==> config.mk <==
export PLATFORM = asap7
export DESIGN_NAME = rf_writeback_unit
export DESIGN_NICKNAME = d
export VERILOG_FILES = /design/src/rtl/rf_writeback_unit.sv
export SDC_FILE = /design/constraint.sdc
export NUM_CORES = 1
export LEC_CHECK = 0
export BUFFER_PORTS_ARGS = -buffer_cell BUFx2_ASAP7_75t_R
export CAP_MARGIN = 20
export CORE_MARGIN = 1
export CORE_UTILIZATION = 35
export CORNER = TC
export CTS_CLUSTER_SIZE = 10
export DETAILED_ROUTE_END_ITERATION = 7
export PLACE_DENSITY_LB_ADDON = 0.08
export SLEW_MARGIN = 20
export SYNTH_ARGS = -nofsm -noshare
export SYNTH_HDL_FRONTEND = slang
export SYNTH_SLANG_ARGS = --single-unit
==> constraint.sdc <==
# times in ps, capacitances in fF
create_clock -name i_clk -period 469 [get_ports i_clk]
set_input_delay 93.8 -clock i_clk [delete_from_list [all_inputs] [get_ports i_clk]]
set_output_delay 93.8 -clock i_clk [all_outputs]
set_load 5 [all_outputs]
==> src/rtl/rf_writeback_unit.sv <==
// rtl/rf_writeback_unit.sv - register-file write-side controller merging ALU results and in-order load responses
module rf_writeback_unit #(
    parameter int DEPTH = 4
) (
    input  logic                     i_clk,
    input  logic                     i_rst,
    input  logic                     i_alu_valid,
    input  logic [4:0]               i_alu_rd,
    input  logic [31:0]              i_alu_data,
    output logic                     o_alu_ready,
    input  logic                     i_ld_issue,
    input  logic [4:0]               i_ld_rd,
    output logic                     o_ld_ready,
    input  logic                     i_mem_rsp_valid,
    input  logic [31:0]              i_mem_rsp_data,
    input  logic [4:0]               i_rs,
    input  logic [4:0]               i_rt,
    output logic                     o_hazard,
    output logic [31:0]              o_busy,
    output logic [$clog2(DEPTH):0]   o_pending_cnt,
    output logic                     o_wr_en,
    output logic [4:0]               o_wr_addr,
    output logic [31:0]              o_wr_data,
    output logic                     o_rsp_err
);

    localparam int AW = $clog2(DEPTH);
    localparam logic [AW:0] FULL_CNT = (AW + 1)'(DEPTH);

    logic [4:0]    r_q [DEPTH];
    logic [AW-1:0] r_rd_ptr;
    logic [AW-1:0] r_wr_ptr;
    logic [AW:0]   r_cnt;
    logic [31:0]   r_busy;
    logic          r_wr_en;
    logic [4:0]    r_wr_addr;
    logic [31:0]   r_wr_data;
    logic          r_rsp_err;

    logic          w_full;
    logic          w_empty;
    logic          w_push;
    logic          w_pop;
    logic          w_alu_acc;
    logic [4:0]    w_head;
    logic [31:0]   w_set_mask;
    logic [31:0]   w_clr_mask;

    // Readiness looks only at registered state, so a same-cycle pop never frees a slot or register early.
    always_comb begin
        w_full      = (r_cnt == FULL_CNT);
        w_empty     = (r_cnt == '0);
        w_head      = r_q[r_rd_ptr];
        o_ld_ready  = !w_full && ((i_ld_rd == 5'd0) || !r_busy[i_ld_rd]);
        o_alu_ready = !i_mem_rsp_valid && ((i_alu_rd == 5'd0) || !r_busy[i_alu_rd]);
        o_hazard    = ((i_rs != 5'd0) && r_busy[i_rs]) || ((i_rt != 5'd0) && r_busy[i_rt]);
        w_push      = i_ld_issue && o_ld_ready;
        w_pop       = i_mem_rsp_valid && !w_empty;
        w_alu_acc   = i_alu_valid && o_alu_ready;
        w_set_mask  = '0;
        w_clr_mask  = '0;
        if (w_push && (i_ld_rd != 5'd0)) begin
            w_set_mask[i_ld_rd] = 1'b1;
        end
        if (w_pop) begin
            w_clr_mask[w_head] = 1'b1;
        end
    end

    always_ff @(posedge i_clk) begin
        if (w_push) begin
            r_q[r_wr_ptr] <= i_ld_rd;
        end
    end

    always_ff @(posedge i_clk or posedge i_rst) begin
        if (i_rst) begin
            r_rd_ptr  <= '0;
            r_wr_ptr  <= '0;
            r_cnt     <= '0;
            r_busy    <= '0;
            r_wr_en   <= 1'b0;
            r_wr_addr <= 5'd0;
            r_wr_data <= 32'd0;
            r_rsp_err <= 1'b0;
        end else begin
            if (w_push) begin
                r_wr_ptr <= r_wr_ptr + AW'(1);
            end
            if (w_pop) begin
                r_rd_ptr <= r_rd_ptr + AW'(1);
            end
            case ({w_push, w_pop})
                2'b10:   r_cnt <= r_cnt + (AW + 1)'(1);
                2'b01:   r_cnt <= r_cnt - (AW + 1)'(1);
                default: r_cnt <= r_cnt;
            endcase
            // Push and pop never target the same nonzero register: a busy register cannot be issued.
            r_busy <= (r_busy & ~w_clr_mask) | w_set_mask;
            if (i_mem_rsp_valid && w_empty) begin
                r_rsp_err <= 1'b1;
            end
            if (w_pop) begin
                r_wr_en   <= (w_head != 5'd0);
                r_wr_addr <= w_head;
                r_wr_data <= i_mem_rsp_data;
            end else if (w_alu_acc) begin
                r_wr_en   <= (i_alu_rd != 5'd0);
                r_wr_addr <= i_alu_rd;
                r_wr_data <= i_alu_data;
            end else begin
                r_wr_en   <= 1'b0;
            end
        end
    end

    assign o_busy        = r_busy;
    assign o_pending_cnt = r_cnt;
    assign o_wr_en       = r_wr_en;
    assign o_wr_addr     = r_wr_addr;
    assign o_wr_data     = r_wr_data;
    assign o_rsp_err     = r_rsp_err;

endmodule

==> qor.yml, run 1 <==
clock_network:
  cts-root-buf: "BUFx4"
  htree_levels: 3
  clockBufferDepth: 2
  postCtsSetupBuffers: 0
  cts_tree: "done"
  clk_latency_ps: 70
  cts_sinks: 98
  cts_made_buffers: 9
  post_cts_resized: 0
  clkTransAtPathRegs_ps: 35
  cts_hold_buf: 0
drt:
  vias: 8452
  dr.pass1.iters: 4
  wirelength_mm: 2.89
  initialDrtViolationCount: 223
  wl_per_cell_um: 2.49
  post_drt_via_cell_ratio: 7.28
  drc: 0
  ant_nets: 0
final_layout:
  antennaDiodeCount: 0
  drive_gt1_share_pct: 40.0
  fin_util_pct: 42.5
  instances_no_fill: 1161
  fin_nets: 1123
  area_delta_synth_final_pct: 18.7
  most-common-layout-cells: "166 x BUFx2, 116 x INVx1, 91 x OA211x2, 83 x OR3x1"
  layout_commonest_cell: "BUFx2"
  nFillCells: 1554
run:
  drv_cap: 0
logic_synthesis:
  synthArstFlopShare_pct: 79.6
  synthCells: 810
  yosys_warnings: 1
  ys_ff_latch: 98
  synth-seq-area-share_pct: 35.9
  synth_area_leaders: "DFFASRHQNx1 30%, OA211x2 11%, OR3x1 7.4%"
  synth_cell_types: 35
  synth-main-ff-cell: "DFFASRHQNx1"
  synth_top_area_share_pct: 30.0
  syn_area_per_cell_um2: 0.122
  yosysTopAreaCell: "DFFASRHQNx1"
  syn_area_um2: 98.7
placed_design:
  place_ws_ps: 32.9
  dp.cells: 1145
  port_buffers: 165
  dpl.hpwl_mm: 2.17
  gp_congestion: 0.564
timing:
  hold_violations: 0
  rsz0062_at_grt: "no"
  maxSlewViolCount: 0
  finalSetupViolations: 0
  fin_crit_ps: 454
  finClkSkew_ps: 7.59
  setup_ws_ps: 14.6
  setup_tns_ps: 0
  worstMarginPinSlew_ps: 202
  relSlewSlack_pct: 36.9
  fmax_mhz: 2200
  min_period_over_period_pct: 96.9
pwr:
  peakVddDrop_mv: 2.70
  comb_power_share_pct: 59.3
  power.leakage_uw: 0.0818
  power_density_nw_per_um2: 13900
  p_switching_uw: 744
  seqPwrFrac_pct: 31.5
  internal-power_uw: 884
  clock_power_share_pct: 9.2
  p_sw_share_pct: 45.7
critical_path:
  crit_fanout: 4
  arrival_ps: 361
  required_ps: 375
  crit_type: "flop to primary output"
  endpoint_kind: "primary output"
  startpoint_type: "flop"
die:
  fp.dieW_um: 18.8
  die_h_um: 18.8
  io_pins: 166
  design.core.area_um2: 276
  fp-row-count: 61
  start_util_pct: 35.8
  die_area_um2: 353
status:
  status: "complete, no violations"
grt:
  global_route.usage.total_pct: 9.74
  first_global_vias: 7453
  grt_max_degree: 51
  grt_pass1_wl_mm: 4.22
  grt-ovfl-total: 0
worst_hold_path:
  min_path_type: "input pin to flop"
worst paths after layout:
check                                   end  slack, ps  cells past startpoint             from
setup / recovery                o_alu_ready         15                      7       o_busy[29]
hold / removal                    o_rsp_err         53                      3  i_mem_rsp_valid
setup reg to reg              o_wr_data[27]         83                      8       o_busy[29]
hold reg to reg                   r_q[1][3]         53                      1        r_q[1][3]
max in group asynchronous  o_pending_cnt[1]        289                      3            i_rst
min in group asynchronous        o_busy[20]         60                      2            i_rst
worst max-delay path: stages, from the launching register on:
cell         delay (ps)
DFFASRHQNx1          82
INVx1                30
OA211x2              37
OR3x1                31
AND3x1               18
OR3x2                45
AOI21x1              16
BUFx2                30
through the flow:
step	hold slack, ps	total power (µW)	cell area (µm²)
6_report	52.5	1630	117
5_1_grt	49.4	1690	117
4_1_cts	51.2	1640	117
3_5_place_dp	54.4	1490	115
3_3_place_gp	54.2	1490	115
2_1_floorplan	52.4	1280	102
area by class of cell:
class / instances / area, µm² / share of cell area [%]
well taps: 122 / 3.56 / 3.04
clock inverters: 4 / 0.583 / 0.498
inverters: 118 / 5.19 / 4.43
flip-flops and latches: 98 / 35.4 / 30.2
tie cells: 78 / 3.41 / 2.91
repair buffers: 190 / 14.6 / 12.4
multi-input cells: 539 / 53.0 / 45.2
clock buffers: 12 / 1.40 / 1.20
state kept, by name, indices dropped and copies added (netlist names), 2 cells and up:
name	cells
r_wr_ptr	2
o_busy	32
o_wr_addr	5
o_wr_data	32
r_q	20
r_rd_ptr	2
o_pending_cnt	3
cell usage after synthesis, drive strengths merged, types with 2 or more instances:
cell       instances
DFFHQN            20
OR2               73
NAND2             66
DFFASRHQN         78
NOR2              20
OAI21             18
AOI21              7
OA21              10
AND2              18
XNOR2              7
OA211             91
AND4               2
INV              118
AO21              63
AO221              3
AOI221             2
AO32              22
OR3               84
BUF               54
AND3              45
layer usage:
layer	wire length [µm]	global-route usage, %
M7	0	0
M6	0	0
M5	178	3.40
M4	229	2.07
M3	1340	18.9
M2	1150	23.5
power by group through the flow:
stage / Sequential, µW / Combinational (µW) / Clock [µW]
after global routing: 520 / 1010 / 160
final: 512 / 966 / 150
after floorplan: 495 / 780 / 0
after global placement: 522 / 970 / 0
after detailed placement: 522 / 968 / 0
after CTS: 512 / 970 / 153
kinds of logic (layout without fill, tap and decap cells):
family,count (synthesis),in the layout,synth area share (%)
DFF,98,98,35.9
other,1,78,0.0443
AOI/OAI and AO/OA,223,223,25.1
xor gates and xnor gates,7,7,1.14
and+or+nand+nor,309,309,27.5
buffers and inverters,172,324,10.4
Power figures use the tool's default switching activity.
==> run 2, diff against run 1 <==
--- a/config.mk
+++ b/config.mk
@@ -5,13 +5,13 @@
 export SDC_FILE = /design/constraint.sdc
 export NUM_CORES = 1
 export LEC_CHECK = 0
-export BUFFER_PORTS_ARGS = -buffer_cell BUFx2_ASAP7_75t_R
 export CAP_MARGIN = 20
 export CORE_MARGIN = 1
 export CORE_UTILIZATION = 35
 export CORNER = TC
 export CTS_CLUSTER_SIZE = 10
 export DETAILED_ROUTE_END_ITERATION = 7
+export DONT_BUFFER_PORTS = 1
 export PLACE_DENSITY_LB_ADDON = 0.08
 export SLEW_MARGIN = 20
 export SYNTH_ARGS = -nofsm -noshare
==> run 2 against run 1 <==
Effect of this change:
- design area decreased by 11%
- core utilization is 4.7 points lower
- first-iteration DRC count down 13%
- sequential power about the same
- combinational power down 9.3%
- critical path type unchanged
- critical endpoint is now o_hazard
- largest cell class unchanged
==> qor.yml, run 2 (synthesized netlist as in run 1, its figures left out) <==
drt:
  wirelength_mm: 2.83
  initialDrtViolationCount: 194
  vias: 7839
  wl_per_cell_um: 2.86
  dr.pass1.iters: 4
  wl_m3_mm: 1.31
  m2_length_mm: 1.05
  post_drt_via_cell_ratio: 7.92
  ant_nets: 0
  drc: 0
  dr_wl_m4_um: 299
placed_design:
  port_buffers: 0
  gp_congestion: 0.563
  dpl.hpwl_mm: 2.14
  dpl-instance-area_um2: 102
final_layout:
  fin_nets: 953
  final_area_um2: 104
  layout_commonest_cell: "INVx1"
  antennaDiodeCount: 0
  fin_util_pct: 37.7
  area_delta_synth_final_pct: 5.41
  nFillCells: 1437
  most-common-layout-cells: "115 x INVx1, 91 x OA211x2, 83 x OR3x1, 78 x DFFASRHQNx1, 78 x TIEHIx1"
  drive_gt1_share_pct: 28.3
timing:
  hold_ws_ps: 24.9
  worstMarginPinSlew_ps: 221
  min_period_over_period_pct: 97.4
  maxSlewViolCount: 0
  finalSetupViolations: 0
  fmax_mhz: 2190
  relSlewSlack_pct: 30.9
  rsz0062_at_grt: "no"
  setup_tns_ps: 0
  fin_crit_ps: 457
  hold_violations: 0
  finClkSkew_ps: 7.19
critical_path:
  reg2reg_depth: 8
  crit_fanout: 4
  required_ps: 375
  startpoint_type: "flop"
  endpoint_kind: "primary output"
  worstReg2RegEnd: "o_wr_data[6]"
  crit_type: "flop to primary output"
  arrival_ps: 363
  reg2reg_from: "o_busy[5]"
  rrSetupSlack_ps: 59
die:
  fp-row-count: 61
  design.core.area_um2: 276
  die_area_um2: 353
  fp.dieW_um: 18.8
  start_util_pct: 35.8
  io_pins: 166
  die_h_um: 18.8
clock_network:
  clockBufferDepth: 2
  cts_tree: "done"
  clkTransAtPathRegs_ps: 33
  cts-root-buf: "BUFx4"
  cts_made_buffers: 9
  clk_latency_ps: 69
  htree_levels: 3
  cts_sinks: 98
  cts_hold_buf: 0
grt:
  grt_pass1_wl_mm: 4.04
  grt-ovfl-total: 0
  grt_max_degree: 79
  first_global_vias: 6765
  global_route.usage.total_pct: 9.38
status:
  status: "complete, no violations"
worst_hold_path:
  worstHoldPathCells: 1
  hold_start: "i_ld_rd[4]"
  holdPathEnd: "r_q[3][4]"
  min_path_type: "input pin to flop"
pwr:
  power_density_nw_per_um2: 14600
  total_power_uw: 1520
  peakVddDrop_mv: 2.90
  power.leakage_uw: 0.0689
run:
  drv_cap: 0
-- run 2: changes by cell type in the layout (fill, tap and decap cells not counted), sizes merged --
| cell | before | now |
|---|---|---|
| CKINVDC | 1 | 0 |
| BUF | 202 | 30 |
| INV | 121 | 123 |
-- run 2: what timing repair did --
action                     in CTS  in global routing
gates resized for setup         1                  1
setup buffers                   0                  2
setup endpoints to repair       1                  2
gates cloned                    0                  0
-- run 2: worst max path at each step --
stage | startpoint | to | slack [ps] | cells after the start
final | o_busy[27] | o_hazard | 12 | 6
after global routing | o_busy[27] | o_hazard | 1 | 6
after CTS | o_busy[30] | o_ld_ready | 3 | 6
after detailed placement | i_ld_rd[4] | r_q[2][1] | 51 | 9
after global placement | i_ld_rd[4] | r_q[2][1] | 53 | 9
after floorplan | i_ld_rd[3] | o_ld_ready | 48 | 8
-- run 2: metal layers --
| layer | vias up | GRT usage [%] | part of all wire (%) |
|---|---|---|---|
| M1 | 2802 | - | - |
| M2 | 4343 | 21.3 | 37 |
| M3 | 549 | 18.6 | 46 |
| M4 | 141 | 3.04 | 11 |
| M5 | 2 | 3.10 | 6.2 |
| M6 | 2 | 0 | 0 |
| M7 | - | 0 | 0 |
-- run 2: layout make-up --
type	instances	area (µm²)	area share, %
Multi-Input combinational cell	539	53.0	51.0
Sequential cell	98	35.4	34.0
Inverter	118	5.21	5.00
Tap cell	122	3.56	3.42
Tie cell	78	3.41	3.28
Timing Repair Buffer	20	1.92	1.85
Clock buffer	10	0.991	0.953
Clock inverter	5	0.481	0.463
-- run 2: metrics by stage --
stage | worst slack, ps | cells
global route | 1.41 | 990
finish | 12.2 | 990
global placement | 53.3 | 973
detailed placement | 50.6 | 973
CTS | 3.13 | 988
floorplan | 48.2 | 887
-- run 2: where the power goes --
group | leakage, µW | switching, µW | internal, µW | total, µW
sequential | 0.0185 | 94.2 | 415 | 509
combinational | 0.0486 | 531 | 346 | 876
clock | 0.00173 | 90.6 | 43.1 | 134
-- run 2: worst max-delay path, cell delays in order (launching register included) --
cell         delay (ps)
DFFASRHQNx1          85
INVx1                46
OA211x2              43
OR3x1                29
AND3x1               18
OR3x1                28
AO22x1               44
